## src/rtl/ntt_pkg.sv

```systemverilog
// Shared constants for the Kyber-style (Q=3329) NTT/INTT datapath.
// INTT_HALVE_EN adds one per-stage halving register to the inverse butterfly.
package ntt_pkg;
    localparam int DATA_WIDTH        = 12;
    localparam int Q                 = 3329;
    localparam int NTT_STAGE_CNT     = 8;
    localparam int MUL_STAGE_CNT     = 3;
    localparam int ADD_SUB_STAGE_CNT = 1;
    localparam int INTT_R2_MONT      = 2285;
    localparam int MONT_BITS         = 16;
    // -Q^-1 mod 2^16, used to build the Montgomery correction term
    localparam int MONT_QNEG_INV     = 3327;
    localparam int ADDR_W            = NTT_STAGE_CNT - 1;
    localparam int FRAME_BEATS       = 1 << ADDR_W;
`ifdef INTT_HALVE_EN
    localparam int HALVE_STAGE_CNT   = 1;
`else
    localparam int HALVE_STAGE_CNT   = 0;
`endif
endpackage

```

## src/rtl/gs_butterfly.sv

```systemverilog
// Gentleman-Sande butterfly: (u+v, (u-v)*zeta*2^-16) mod Q, fully pipelined.
// Build option INTT_HALVE_EN appends a stage that halves both outputs mod Q.
module gs_butterfly
    import ntt_pkg::*;
(
    input  logic                  clk,
    input  logic [DATA_WIDTH-1:0] i_u,
    input  logic [DATA_WIDTH-1:0] i_v,
    input  logic [DATA_WIDTH-1:0] i_zeta,
    output logic [DATA_WIDTH-1:0] o_sum,
    output logic [DATA_WIDTH-1:0] o_prod
);
    localparam int PW = 2 * DATA_WIDTH;
    localparam int AW = MONT_BITS + DATA_WIDTH + 1;

    function automatic logic [DATA_WIDTH-1:0] mod_add(input logic [DATA_WIDTH-1:0] a,
                                                      input logic [DATA_WIDTH-1:0] b);
        logic [DATA_WIDTH:0] s;
        s = {1'b0, a} + {1'b0, b};
        if (s >= (DATA_WIDTH+1)'(Q)) s = s - (DATA_WIDTH+1)'(Q);
        return s[DATA_WIDTH-1:0];
    endfunction

    function automatic logic [DATA_WIDTH-1:0] mod_sub(input logic [DATA_WIDTH-1:0] a,
                                                      input logic [DATA_WIDTH-1:0] b);
        logic signed [DATA_WIDTH+1:0] d;
        d = $signed({2'b00, a}) - $signed({2'b00, b});
        if (d[DATA_WIDTH+1]) d = d + $signed((DATA_WIDTH+2)'(Q));
        return d[DATA_WIDTH-1:0];
    endfunction

    // (t + m*Q) is an exact multiple of 2^16 and below 2Q*2^16
    function automatic logic [DATA_WIDTH-1:0] mont_reduce(input logic [PW-1:0] t,
                                                          input logic [MONT_BITS-1:0] m);
        logic [AW-1:0]       acc;
        logic [DATA_WIDTH:0] r;
        acc = AW'(t) + AW'(m) * AW'(Q);
        r   = acc[AW-1:MONT_BITS];
        if (r >= (DATA_WIDTH+1)'(Q)) r = r - (DATA_WIDTH+1)'(Q);
        return r[DATA_WIDTH-1:0];
    endfunction

    logic [DATA_WIDTH-1:0] r_sum_p0, r_diff_p0;
    logic [DATA_WIDTH-1:0] r_sum_p1, r_sum_p2, r_sum_p3, r_prod_p3;
    logic [PW-1:0]         r_t_p1, r_t_p2;
    logic [MONT_BITS-1:0]  r_m_p2;

    always_ff @(posedge clk) begin
        // p0: modular add/sub
        r_sum_p0  <= mod_add(i_u, i_v);
        r_diff_p0 <= mod_sub(i_u, i_v);
        // p1: raw product
        r_t_p1    <= PW'(r_diff_p0) * PW'(i_zeta);
        r_sum_p1  <= r_sum_p0;
        // p2: Montgomery correction factor
        r_t_p2    <= r_t_p1;
        r_m_p2    <= MONT_BITS'(r_t_p1[MONT_BITS-1:0] * MONT_BITS'(MONT_QNEG_INV));
        r_sum_p2  <= r_sum_p1;
        // p3: reduced product
        r_prod_p3 <= mont_reduce(r_t_p2, r_m_p2);
        r_sum_p3  <= r_sum_p2;
    end

`ifdef INTT_HALVE_EN
    function automatic logic [DATA_WIDTH-1:0] halve(input logic [DATA_WIDTH-1:0] x);
        logic [DATA_WIDTH:0] s;
        s = x[0] ? ({1'b0, x} + (DATA_WIDTH+1)'(Q)) : {1'b0, x};
        return s[DATA_WIDTH:1];
    endfunction

    logic [DATA_WIDTH-1:0] r_sum_p4, r_prod_p4;

    always_ff @(posedge clk) begin
        // p4: multiply by 2^-1 mod Q
        r_sum_p4  <= halve(r_sum_p3);
        r_prod_p4 <= halve(r_prod_p3);
    end

    assign o_sum  = r_sum_p4;
    assign o_prod = r_prod_p4;
`else
    assign o_sum  = r_sum_p3;
    assign o_prod = r_prod_p3;
`endif
endmodule

```

## src/rtl/intt_stage.sv

```systemverilog
// One inverse-NTT stage: optional delay commutator, twiddle addressing, GS butterfly.
// Build option INTT_HALVE_EN lengthens the latency by one halving stage.
module intt_stage
    import ntt_pkg::*;
#(
    parameter int REORDER      = 0,
    parameter int SWITCH_INDEX = 0,
    parameter int ROM_SHIFT    = 0
) (
    input  logic                       clk,
    input  logic                       rst,
    input  logic                       i_in_en,
    input  logic [1:0][DATA_WIDTH-1:0] i_in,
    output logic                       o_out_en,
    output logic [1:0][DATA_WIDTH-1:0] o_out,
    output logic [ADDR_W-1:0]          o_rom_addr,
    input  logic [DATA_WIDTH-1:0]      i_rom_data
);
    localparam int H = 1 << SWITCH_INDEX;
    localparam int R = (REORDER != 0) ? H + 1 : 0;
    localparam int L = R + ADD_SUB_STAGE_CNT + MUL_STAGE_CNT + HALVE_STAGE_CNT;

    logic [L-1:0]          r_en_sr;
    logic [ADDR_W-1:0]     r_cnt;
    logic [DATA_WIDTH-1:0] w_u, w_v;
    logic [ADDR_W-1:0]     w_bidx;

    always_ff @(posedge clk or posedge rst) begin
        if (rst) begin
            r_en_sr <= '0;
            r_cnt   <= '0;
        end else begin
            r_en_sr <= {r_en_sr[L-2:0], i_in_en};
            // frame length is 2^ADDR_W, so the natural wrap is the frame wrap
            r_cnt   <= i_in_en ? r_cnt + 1'b1 : '0;
        end
    end

    generate
        if (REORDER != 0) begin : g_reorder
            logic [DATA_WIDTH-1:0] r_bufa [H];
            logic [DATA_WIDTH-1:0] r_bufb [H];
            logic [DATA_WIDTH-1:0] r_u_p0, r_v_p0;
            logic [ADDR_W-1:0]     r_cntp;
            logic                  w_swap;
            logic                  w_en_rd;

            assign w_swap  = r_cnt[SWITCH_INDEX];
            assign w_en_rd = r_en_sr[R-1];

            // In the second half of a group lane 0's buffer is refilled with
            // lane 1's delayed data so it surfaces 2H beats after entry.
            always_ff @(posedge clk) begin
                r_bufa[0] <= w_swap ? r_bufb[H-1] : i_in[0];
                r_bufb[0] <= i_in[1];
                for (int i = 1; i < H; i++) begin
                    r_bufa[i] <= r_bufa[i-1];
                    r_bufb[i] <= r_bufb[i-1];
                end
                // p0: reordered butterfly pair
                r_u_p0 <= r_bufa[H-1];
                r_v_p0 <= w_swap ? i_in[0] : r_bufb[H-1];
            end

            always_ff @(posedge clk or posedge rst) begin
                if (rst) r_cntp <= '0;
                else     r_cntp <= w_en_rd ? r_cntp + 1'b1 : '0;
            end

            assign w_u    = r_u_p0;
            assign w_v    = r_v_p0;
            assign w_bidx = r_cntp;
        end else begin : g_direct
            assign w_u    = i_in[0];
            assign w_v    = i_in[1];
            assign w_bidx = r_cnt;
        end
    endgenerate

    // Synchronous ROM: zeta arrives exactly when the difference leaves add/sub
    assign o_rom_addr = w_bidx >> ROM_SHIFT;
    assign o_out_en   = r_en_sr[L-1];

    gs_butterfly u_bfly (
        .clk    (clk),
        .i_u    (w_u),
        .i_v    (w_v),
        .i_zeta (i_rom_data),
        .o_sum  (o_out[0]),
        .o_prod (o_out[1])
    );
endmodule

```

## config.mk

```make
export PLATFORM = asap7
export DESIGN_NAME = intt_stage
export DESIGN_NICKNAME = d
export VERILOG_FILES = /design/src/rtl/ntt_pkg.sv /design/src/rtl/gs_butterfly.sv /design/src/rtl/intt_stage.sv
export SDC_FILE = /design/constraint.sdc
export NUM_CORES = 1
export LEC_CHECK = 0
export BUFFER_PORTS_ARGS = -buffer_cell BUFx2_ASAP7_75t_R
export CORE_AREA = 0.5 0.5 24.1 29
export CORNER = WC
export CTS_CLUSTER_SIZE = 40
export DETAILED_ROUTE_END_ITERATION = 16
export DIE_AREA = 0 0 24.6 29.5
export PLACE_DENSITY = 0.5
export SYNTH_ARGS = -nofsm -noshare
export SYNTH_HDL_FRONTEND = slang
export SYNTH_HIERARCHICAL = 1
export SYNTH_MINIMUM_KEEP_SIZE = 0
export SYNTH_SLANG_ARGS = --single-unit
```

## constraint.sdc

```tcl
# times in ps, capacitances in fF
create_clock -name clk -period 4730 [get_ports clk]
set_input_delay 1419 -clock clk [delete_from_list [all_inputs] [get_ports clk]]
set_output_delay 1419 -clock clk [all_outputs]
set_load 10 [all_outputs]
```

# Yosys cells after proc, flatten, opt, wreduce, memory -nomap -nowiden
# Index checks and enable logic that the tools add are counted.
# totals
reg_bits,147
ram_bits,0
memories,0
latchBits,0
out_inout_bits,32
word_cells,27
rom_bits,0
input_bits,39
# op_classes
multipliers,3
eq_ne,0
addsub,7
bitwise,0
reduce_logical,0
order_cmp,2
shift,0
div_mod_pow,0
n_mux,4
# ops
cell,n
12-bit two-way mux,3
24-bit by 28-bit adder with 29-bit output,1
"16-bit by 12-bit multiplier with 28-bit output, second input constant",1
"13-bit by 12-bit greater-or-equal comparator with 1-bit output, second input constant",2
12-bit by 12-bit multiplier with 24-bit output,1
"12-bit subtractor, second input constant",2
"16-bit by 12-bit multiplier with 16-bit output, second input constant",1
12-bit by 12-bit adder with 13-bit output,1
12-bit by 12-bit subtractor with 13-bit output,1
"12-bit by 11-bit adder with 12-bit output, second input constant",1
"7-bit by 1-bit adder with 7-bit output, second input constant",1
7-bit two-way mux,1

# Longest topological paths before layout
# Gate-level depths: netlist of run 1.
# logic_depth
depth_word,4
ltp_mapped,29
mapped_depth_nobuf,28

# Hierarchy
# Netlist of run 1, hierarchy kept.
# modules_own_cells
module,n_inst,area_per_inst_um2,seq_area_each_um2,cells_each
gs_butterfly,1,211.381,39.366,1734
intt_stage,1,6.459,4.170,41

# Least setup slack after synthesis of run 1
# OpenSTA, ideal clock, no wires.
# synth_path
path_type,input to register
from,input port i_rom_data[0]
to,register u_bfly.r_t_p1[22]
path_buffers,1
arrival_time_ps,2578.6
path_stages,28
setup_slack_ps,2123.0
setup_time_ps,28.3
t_required_ps,4701.7
path_cell_list,BUFx2 -> AND2x2 -> FAx1 -> INVx1 -> FAx1 -> INVx1 -> AND3x1 -> AO21x1 -> AND2x2 -> OA21x2 -> FAx1 -> INVx1 -> FAx1 -> INVx1 -> FAx1 -> MAJx2 -> OA221x2 -> OA21x2 -> OA221x2 -> OA31x2 -> MAJx2 -> OR2x2 -> AO21x1 -> OA211x2 -> OR3x1 -> AND3x1 -> AO21x1 -> XNOR2x2
# synth_between
elab_chain_cells,1
# synth_lines
item,line_no,text
start: declaration,intt_stage.sv:17,input logic [DATA_WIDTH-1:0] i_rom_data
12-bit by 12-bit multiplier with 24-bit output,gs_butterfly.sv:53,r_t_p1 <= PW'(r_diff_p0) * PW'(i_zeta);
end signal: assignment,gs_butterfly.sv:53,
end: declaration,gs_butterfly.sv:45,"logic [PW-1:0] r_t_p1, r_t_p2;"
# No other way between the ends.

# Worst setup path after layout of run 1
# Same ends and word-level chain as after synthesis.

==> reports/metrics.csv, run 1 <==
stage,metric,value,unit
status,result of the run,finished clean,
critical_path,CP Class,in2reg,
yosys,post-synth top area cell,DFFHQNx1,
die,die footprint,726,um^2
yosys,Mapped Avg Cell Area,0.123,um^2
yosys,synthesized instance count,1775,
critical_path,CP Launch Type,primary input,
critical_path,CP Capture Type,flop,
die,FP Rows,105,
die,I/O pin count,71,
sta,period utilization,0.546,
critical_path,WP buf/inv,5,
sta,TNS Setup,0,ps
sta,minimum clock period after layout,2581,ps
routing,Initial DRT Pass Iterations,4,
hold_path,min-delay worst type,reg2reg,
routing,Residual DRC,0,
cts,# hold bufs at CTS,0,
critical_path,Worst Setup SP,i_rom_data[0],
global_route,largest net degree at the start of global routing,18,
placed_design,Port Buf Inserts,70,
routing,M3 routed WL,2.06,mm
global_route,GRT overflow,0,
cts,CTS tree,done,
final_layout,final core utilization,0.350,
routing,vias,12600,
sta,RSZ-0062 raised after global routing,false,
sta,final setup vio count,0,
routing,wire per inst,1.74,um
routing,final WL,3.56,mm
sta,Final Skew,9.46,ps
final_layout,n_diodes,0,
job,max_cap viols,0,
cts,Clock Pin Slew Worst Setup and Hold Paths,21,ps
cts,Setup Buffers After CTS,0,
yosys,synth top area cells,"DFFHQNx1, FAx1, XNOR2x2",
hold_path,Hold Path Origin,u_bfly/r_sum_p2[7],
yosys,Unique masters post-synth,47,
routing,"antenna viol nets, final",0,
routing,Iter 0 DRT Violations,274,
routing,M2 wire length,1.26,mm
cts,CTS Root Cell,BUFx8,
yosys,"Top FF cell, synth",DFFHQNx1,
cts,post-CTS sizing,0,
final_layout,NumNets Final,2040,
critical_path,Critical Path Max Stage Delay,111,ps
yosys,top-count cell post-synth,INVx1,
yosys,Synth async-reset ratio,0.0753,
global_route,first-pass GRT wire length,5.96,mm
routing,top sig layer,M5,
yosys,Synth Warn #,33,
placed_design,post-place instance area,225,um^2
cts,clock sinks,146,
critical_path,Most common cell on crit path,FAx1,
cts,CTS max path bufs,2,
critical_path,critical-path maximum fanout,16,
routing,DR vias/cell,6.17,
placed_design,GPL Wtd Cong,0.547,
placed_design,pre-CTS setup slack,2036,ps
yosys,share of the synthesized area in the top cell type,0.181,
critical_path,RR Startpoint,u_bfly/r_diff_p0[2],
critical_path,"delay-heaviest family, CP",adder cells,
routing,WL M4,172,um
sta,"Worst Setup Slack, final",2149,ps
final_layout,fin area,234,um^2
die,Die X,24.6,um
die,starting density of the core,0.326,
cts,H-tree depth,4,
critical_path,CP Data Arrival Time,2667,ps
yosys,synthesized area,218,um^2
final_layout,share of layout cells above drive strength 1,0.416,
global_route,Overall Global Routing Usage,0.0635,
global_route,vias in the first global route,12700,
yosys,commonest cells in the netlist,"INVx1, AND2x2, XNOR2x2, FAx1, DFFHQNx1",
critical_path,Worst path slowest cell,FAx1,
sta,final hold vios,0,
yosys,Seq cells post-synth,146,
sta,worst rel slew slack,0.238,
final_layout,P&R area growth vs syn,7.36,%
sta,worst slew pin tran,244,ps
critical_path,Crit path required time,4816,ps
die,Core Box Area,667,um^2
critical_path,Reg2Reg Setup Slack,3318,ps
sta,max-slew violation count,0,
sta,max frequency,0.387,GHz
yosys,sequential cell area fraction in the yosys report,0.200,
die,Die Y,29.5,um
cts,worst skew pair latency,118,ps
cts,CTS buffer count,17,
placed_design,hpwl dp,3.07,mm
[flip-flops by register name, summed over array words and instances (netlist names), 12 cells and up]
name and flops:
u_bfly/o_sum 12, u_bfly/o_prod 12, u_bfly/r_sum_p1 12, u_bfly/r_sum_p0 12, u_bfly/r_t_p1 24, u_bfly/r_sum_p2 12, u_bfly/r_m_p2 16, u_bfly/r_t_p2 23
u_bfly/r_diff_p0 12
[layer usage]
| metal | vias to the layer above | global-route usage |
|---|---|---|
| M1 | 5057 | - |
| M4 | 45 | 0.0157 |
| M6 | 0 | 0 |
| M5 | 0 | 0.0169 |
| M3 | 363 | 0.149 |
| M2 | 7156 | 0.123 |
| M7 | - | 0 |
[cell families after synthesis]
family | after synthesis | synth area share
flops | 146 | 0.200
other cells | 1 | 0.000201
compound gates | 172 | 0.0953
buf+inv | 468 | 0.104
simple gates | 469 | 0.192
fa+ha+maj | 251 | 0.211
xor+xnor | 268 | 0.198
[through the flow]
stage,hold slack [ps],instances
floorplan,62.6,1785
global placement,62.6,2014
detailed placement,63.0,2014
CTS,56.5,2046
global route,57.5,2046
finish,55.4,2046
[layout make-up]
class,instances,area (um^2)
Fill cell,3180,434
Inverter,413,18.1
Clock buffer,21,6.42
Timing Repair Buffer,74,5.39
Multi-Input combinational cell,1160,152
Tap cell,210,6.12
Sequential cell,146,43.5
Clock inverter,11,2.22
Tie cell,11,0.481
[placed cells by master, fill, tap and decap left out, types with 3 or more instances in the layout]
| cell | netlist | layout |
|---|---|---|
| AND2x2 | 191 | 191 |
| AND3x1 | 28 | 28 |
| AND4x1 | 8 | 8 |
| AO211x2 | 4 | 4 |
| AO21x1 | 47 | 47 |
| AO221x1 | 9 | 9 |
| AO22x1 | 5 | 5 |
| AO31x2 | 5 | 5 |
| AOI211x1 | 4 | 4 |
| AOI21x1 | 12 | 12 |
| AOI221x1 | 3 | 3 |
| BUFx16f | 0 | 16 |
| BUFx2 | 50 | 74 |
| CKINVDCx5p33 | 0 | 3 |
| DFFASRHQNx1 | 11 | 11 |
| DFFHQNx1 | 135 | 135 |
| FAx1 | 178 | 178 |
| INVx1 | 413 | 413 |
| INVx5 | 0 | 3 |
| MAJx2 | 73 | 73 |
| NAND2x1 | 62 | 62 |
| NOR2x1 | 45 | 45 |
| OA211x2 | 15 | 15 |
| OA21x2 | 44 | 44 |
| OA221x2 | 3 | 3 |
| OA22x2 | 3 | 3 |
| OA31x2 | 3 | 3 |
| OAI21x1 | 11 | 11 |
| OR2x2 | 49 | 49 |
| OR2x4 | 3 | 3 |
| OR3x1 | 56 | 56 |
| OR4x1 | 15 | 15 |
| OR5x1 | 5 | 5 |
| TIEHIx1 | 1 | 11 |
| XNOR2x1 | 8 | 8 |
| XNOR2x2 | 187 | 187 |
| XOR2x2 | 73 | 73 |
[path summary, 6_finish.rpt]
check	end	cells after the start
setup reg to reg	u_bfly/r_t_p1[22]	28
max in group asynchronous	r_en_sr[0]	2
hold reg to reg	u_bfly/o_sum[7]	1
hold / removal	u_bfly/o_sum[7]	1
setup / recovery	u_bfly/r_t_p1[22]	28
min in group asynchronous	o_rom_addr[2]	2
Power of run 1 is not shown: default switching activity piles up to over one toggle a cycle in this logic, so the estimate is an artifact.
==> inputs of run 2 (changes only) <==
clock period = 2570 ps   (was 4730 ps; I/O delays follow)
==> run 2 against run 1 <==
Against the previous run: register-to-register slack worse by 2200 ps; count of clock-buffer cells in the layout did not move; largest cell class unchanged; via count is 0.53% lower; first-iteration DRC count rose by 8.8%; highest routed layer unchanged.
==> reports/metrics.csv, run 2 (synthesized netlist as in run 1, its figures left out) <==
stage,metric,value,unit,change
routing,wire per inst,1.74,um,-0.11%
job,max_cap viols,0,,unchanged
global_route,Overall Global Routing Usage,0.0635,,about the same
routing,Iter 0 DRT Violations,298,,+8.8%
final_layout,number of flip-flops in the largest register,24,,unchanged
sta,final setup vio count,0,,unchanged
routing,M3 routed WL,2.06,mm,+0.19%
global_route,GRT overflow,0,,unchanged
sta,Final Skew,14.1,ps,+4.65 ps
die,Core Box Area,667,um^2,unchanged
critical_path,Crit path required time,2657,ps,-2159 ps
final_layout,NumNets Final,2040,,unchanged
cts,Clock Pin Slew Worst Setup and Hold Paths,20,ps,about the same
routing,final WL,3.56,mm,-0.11%
sta,max-slew violation count,0,,unchanged
critical_path,Critical Path Max Stage Delay,112,ps,about the same
cts,CTS max path bufs,2,,unchanged
critical_path,critical-path maximum fanout,16,,unchanged
sta,final hold vios,0,,unchanged
cts,CTS Root Cell,BUFx8,,
final_layout,share of layout cells above drive strength 1,0.416,,-0.000545
status,result of the run,finished clean,,
global_route,first-pass GRT wire length,5.98,mm,+0.37%
sta,TNS Setup,0,ps,unchanged
sta,max frequency,0.518,GHz,
final_layout,"commonest non-fill, non-tap cells in the layout","INVx1, AND2x2, XNOR2x2",,
cts,CTS buffer count,17,,unchanged
sta,period utilization,0.751,,
cts,Setup Buffers After CTS,0,,unchanged
final_layout,Top reg by flops,u_bfly/r_t_p1,,
cts,post-CTS sizing,0,,unchanged
hold_path,min-delay worst type,reg2reg,,
placed_design,Port Buf Inserts,70,,unchanged
sta,worst rel slew slack,0.242,,+0.00413
die,die footprint,726,um^2,unchanged
cts,clock sinks,146,,unchanged
critical_path,CP Launch Type,primary input,,
global_route,largest net degree at the start of global routing,18,,unchanged
cts,# hold bufs at CTS,0,,unchanged
routing,WL M4,177,um,+2.9%
sta,minimum clock period after layout,1930,ps,
placed_design,GPL Wtd Cong,0.547,,about the same
cts,CTS tree,done,,
critical_path,CP Data Arrival Time,2017,ps,-650 ps
final_layout,P&R area growth vs syn,7.41,%,about the same
final_layout,"commonest non-fill, non-tap cell in the layout",INVx1,,
cts,worst skew pair latency,122,ps,+4 ps
critical_path,Worst path slowest cell,FAx1,,
routing,DR vias/cell,6.14,,-0.53%
final_layout,Filler cells,3199,,+0.60%
routing,Initial DRT Pass Iterations,4,,unchanged
final_layout,Largest regs,"u_bfly/r_t_p1: 24 flops, u_bfly/r_t_p2: 23 flops, u_bfly/r_m_p2: 16 flops",,
placed_design,hpwl dp,3.08,mm,about the same
critical_path,CP Class,in2reg,,
die,Die Y,29.5,um,unchanged
cts,H-tree depth,4,,unchanged
global_route,vias in the first global route,12800,,+0.70%
routing,vias,12600,,-0.53%
critical_path,Most common cell on crit path,FAx1,,
die,starting density of the core,0.326,,unchanged
final_layout,n_diodes,0,,unchanged
die,Die X,24.6,um,unchanged
sta,worst slew pin tran,242,ps,-1.32 ps
routing,Residual DRC,0,,unchanged
critical_path,CP Capture Type,flop,,
routing,"antenna viol nets, final",0,,unchanged
sta,RSZ-0062 raised after global routing,false,,
die,FP Rows,105,,unchanged
routing,M2 wire length,1.25,mm,-0.95%
die,I/O pin count,71,,unchanged
[run 2: changes by cell type in the layout (fill, tap and decap cells not counted), sizes merged]
cell     previous run  this run
CKINVDC             5         4
INV               419       420
[run 2: metal layers]
metal | global-route usage | part of all wire
M2 | 0.122 | 0.35
M5 | 0.0158 | 0.018
M7 | 0 | 0
M4 | 0.0171 | 0.050
M3 | 0.150 | 0.58
M6 | 0 | 0
[run 2: worst max-delay path: cells and delay by family]
family          cells  cell delay, ps
fa+ha+maj           7             409
compound gates      9             360
simple gates        6             244
buf+inv             5             185
xor+xnor            1              42
[run 2: area by class of cell]
class / instances / area [um^2] / share of cell area
clock inverters: 11 / 2.00 / 0.00854
repair buffers: 74 / 5.39 / 0.0231
flip-flops and latches: 146 / 43.5 / 0.186
inverters: 413 / 18.1 / 0.0772
tie cells: 11 / 0.481 / 0.00206
well taps: 210 / 6.12 / 0.0262
clock buffers: 21 / 6.74 / 0.0288
multi-input cells: 1160 / 152 / 0.648
[run 2: per-stage QoR]
step	cells	hold WS (ps)	util	cell area, um^2	setup WS [ps]
2_1_floorplan	1785	62.6	-	218	611
5_1_grt	2046	56.6	0.351	234	588
3_3_place_gp	2014	62.6	0.337	225	529
6_report	2046	54.9	0.351	234	640
4_1_cts	2046	55.6	0.351	234	647
3_5_place_dp	2014	63.0	0.337	225	524
[run 2: final timing paths]
path	start	to	slack (ps)	cells past startpoint
worst max-delay path	i_rom_data[0]	u_bfly/r_t_p1[22]	640	28
worst min-delay path	u_bfly/r_sum_p0[6]	u_bfly/r_sum_p1[6]	55	1
worst max register to register	u_bfly/r_diff_p0[2]	u_bfly/r_t_p1[22]	1155	28
worst min register to register	u_bfly/r_sum_p0[6]	u_bfly/r_sum_p1[6]	55	1
max in group asynchronous	rst	r_en_sr[0]	1839	2
min in group asynchronous	rst	o_rom_addr[2]	687	2
Power of run 2 is left out for the same reason.
==> inputs of run 3 (changes only) <==
ABC_AREA = 1   (was unset)
CORE_AREA = 0.5 0.5 24.6 29.6   (was 0.5 0.5 24.1 29)
DIE_AREA = 0 0 25.1 30.1   (was 0 0 24.6 29.5)
clock period = 1970 ps   (was 2570 ps; I/O delays follow)
==> run 3 against run 2 <==
Against the previous run: sequential cell count unchanged; final cell count up 7.7%; synthesized cell count up 8.1%; global-route usage about the same; die area up 4.1%; synthesized area up 4.1%; register-to-register slack worse by 440 ps; first-iteration DRC count down 30%; design area up 4.8%; largest cell class unchanged.
==> reports/metrics.csv, run 3 <==
stage,metric,value,unit,change
status,result of the run,finished clean,,
cts,CTS buffer count,17,,unchanged
sta,worst rel slew slack,0.286,,+0.0439
yosys,synthesized area,227,um^2,+4.1%
sta,period utilization,0.836,,
global_route,vias in the first global route,13600,,+6.6%
placed_design,post-place instance area,235,um^2,+4.4%
critical_path,RR Startpoint,u_bfly/r_t_p1[3],,
critical_path,FF-to-FF End,u_bfly/r_m_p2[15],,
critical_path,CP Data Arrival Time,1732,ps,-285 ps
yosys,sequential cell area fraction in the yosys report,0.192,,-0.00794
final_layout,"commonest non-fill, non-tap cell in the layout",INVx1,,
sta,max frequency,0.608,GHz,
final_layout,P&R area growth vs syn,8.09,%,
yosys,Mapped Avg Cell Area,0.118,um^2,-3.7%
sta,minimum clock period after layout,1646,ps,
critical_path,Reg2Reg Setup Slack,717,ps,-438 ps
critical_path,"Critical Path, Cell by Cell",BUFx2 > INVx1 > NOR2x1 > FAx1 > INVx1 > FAx1 > XOR2x2 > FAx1 > INVx1 > FAx1 > XOR2x2 > NAND2x1 > AND3x1 > AO21x1 > OAI21x1 > INVx1 > OAI21x1 > AO21x1 > AO21x1 > AND2x2 > AO21x1 > AO221x1 > XOR2x2,,
routing,DR vias/cell,5.88,,-4.2%
critical_path,Crit path required time,2056,ps,-601 ps
final_layout,fin area,245,um^2,+4.8%
cts,Setup Buffers After CTS,0,,unchanged
yosys,Synth Warn #,33,,unchanged
cts,# hold bufs at CTS,0,,unchanged
final_layout,Multi-input gate area,158,um^2,+4.4%
critical_path,Worst path slowest cell,FAx1,,
cts,post-CTS sizing,0,,unchanged
cts,CTS Root Cell,BUFx8,,
die,die footprint,756,um^2,+4.1%
final_layout,Largest regs,"u_bfly/r_t_p1: 24 flops, u_bfly/r_t_p2: 23 flops, u_bfly/r_m_p2: 16 flops",,
final_layout,share of layout cells above drive strength 1,0.275,,-0.140
routing,vias,13000,,+3.2%
placed_design,Port Buf Inserts,70,,unchanged
sta,final setup vio count,0,,unchanged
final_layout,NumNets Final,2194,,+7.5%
routing,wire per inst,1.64,um,-5.7%
final_layout,n_diodes,0,,unchanged
yosys,commonest cells in the netlist,"INVx1, XOR2x2, NOR2x1, FAx1, NAND2x1",,
yosys,Synth async-reset ratio,0.0753,,unchanged
cts,CTS tree,done,,
routing,final WL,3.61,mm,+1.6%
global_route,first-pass GRT wire length,6.26,mm,+4.6%
global_route,Overall Global Routing Usage,0.0632,,-0.000313
routing,"antenna viol nets, final",0,,unchanged
hold_path,Hold Path Origin,u_bfly/r_sum_p2[6],,
critical_path,CP Capture Type,flop,,
routing,Initial DRT Pass Iterations,4,,unchanged
yosys,share of the synthesized area in the top cell type,0.174,,-0.00718
die,Core Box Area,694,um^2,+4.0%
cts,clock sinks,146,,unchanged
sta,RSZ-0062 raised after global routing,false,,
yosys,Seq cells post-synth,146,,unchanged
yosys,top-count cell post-synth,INVx1,,
final_layout,Sequential cell area,43.5,um^2,unchanged
global_route,GRT overflow,0,,unchanged
die,FP Rows,107,,+1.9%
global_route,largest net degree at the start of global routing,20,,+2
hold_path,min-delay worst type,reg2reg,,
cts,H-tree depth,4,,unchanged
critical_path,critical-path maximum fanout,9,,-7
critical_path,CP Launch Type,primary input,,
critical_path,CP Class,in2reg,,
cts,CTS max path bufs,2,,unchanged
placed_design,GPL Wtd Cong,0.550,,+0.48%
hold_path,hold path depth,1,,unchanged
die,I/O pin count,71,,unchanged
cts,Clock Pin Slew Worst Setup and Hold Paths,23,ps,+3 ps
cts,worst skew pair latency,119,ps,-2 ps
sta,final hold vios,0,,unchanged
die,Die Y,30.1,um,+2.0%
die,starting density of the core,0.327,,+0.000401
routing,Iter 0 DRT Violations,209,,-30%
critical_path,Critical Path Max Stage Delay,128,ps,+16 ps
sta,Final Skew,13.0,ps,-1.07 ps
routing,Residual DRC,0,,unchanged
critical_path,Worst R2R Path Depth,20,,-29%
yosys,synthesized instance count,1919,,+8.1%
final_layout,number of flip-flops in the largest register,24,,unchanged
sta,TNS Setup,0,ps,unchanged
placed_design,hpwl dp,3.29,mm,+7.0%
sta,max-slew violation count,0,,unchanged
yosys,Unique masters post-synth,46,,-2.1%
job,max_cap viols,0,,unchanged
hold_path,hold path endpoint,u_bfly/o_sum[6],,
final_layout,Filler cells,3370,,+5.3%
final_layout,Top reg by flops,u_bfly/r_t_p1,,
yosys,synth top area cells,"DFFHQNx1, XOR2x2, FAx1",,
yosys,"Top FF cell, synth",DFFHQNx1,,
die,Die X,25.1,um,+2.0%
yosys,post-synth top area cell,DFFHQNx1,,
final_layout,"commonest non-fill, non-tap cells in the layout","INVx1, XOR2x2, NOR2x1",,
sta,worst slew pin tran,228,ps,-14.1 ps
==> run 3: metrics by stage <==
| stage | util | worst slack [ps] | cells | hold slack [ps] |
|---|---|---|---|---|
| 6_report | 0.353 | 324 | 2204 | 53.3 |
| 4_1_cts | 0.353 | 334 | 2204 | 52.0 |
| 3_3_place_gp | 0.339 | 218 | 2172 | 62.9 |
| 3_5_place_dp | 0.339 | 211 | 2172 | 63.0 |
| 2_1_floorplan | - | 347 | 1929 | 62.6 |
| 5_1_grt | 0.353 | 268 | 2204 | 56.1 |
==> run 3: routing by layer <==
| metal | global-route usage | routed length (um) | up-vias |
|---|---|---|---|
| M7 | 0 | 0 | - |
| M6 | 0 | 0 | 0 |
| M5 | 0.0146 | 71 | 0 |
| M4 | 0.0133 | 129 | 50 |
| M3 | 0.154 | 2170 | 274 |
| M2 | 0.119 | 1250 | 7297 |
| M1 | - | - | 5341 |
==> run 3: final cells by class <==
class / count / area share
multi-input cells: 1244 / 0.646
well taps: 214 / 0.0254
tie cells: 11 / 0.00196
inverters: 486 / 0.0874
clock inverters: 15 / 0.0193
clock buffers: 17 / 0.0216
flip-flops and latches: 146 / 0.178
repair buffers: 71 / 0.0211
==> run 3: critical path: cells and delay by family <==
| kind | cells | cell delay (ps) |
|---|---|---|
| adders and majority gates | 4 | 373 |
| AOI/OAI and AO/OA | 7 | 236 |
| xor gates and xnor gates | 3 | 200 |
| buffers and inverters | 5 | 187 |
| and+or+nand+nor | 4 | 139 |
==> run 3: kinds of logic after synthesis <==
group                    share of synthesized area
AO/OA/AOI/OAI                                0.119
AND/OR/NAND/NOR                              0.220
adder cells (fa/ha/maj)                      0.165
flip-flops                                   0.192
XOR/XNOR                                     0.193
buffers and inverters                        0.110
other                                     0.000193
==> run 3: worst max path at each step <==
stage / slack (ps) / endpoint / startpoint
after CTS: 334 / u_bfly/r_t_p1[22] / i_rom_data[5]
after global placement: 218 / u_bfly/r_t_p1[22] / i_rom_data[5]
after floorplan: 347 / u_bfly/r_t_p1[22] / i_rom_data[4]
after detailed placement: 211 / u_bfly/r_t_p1[22] / i_rom_data[5]
after global routing: 268 / u_bfly/r_t_p1[22] / i_rom_data[5]
final: 324 / u_bfly/r_t_p1[22] / i_rom_data[5]
Power of run 3 is left out for the same reason.
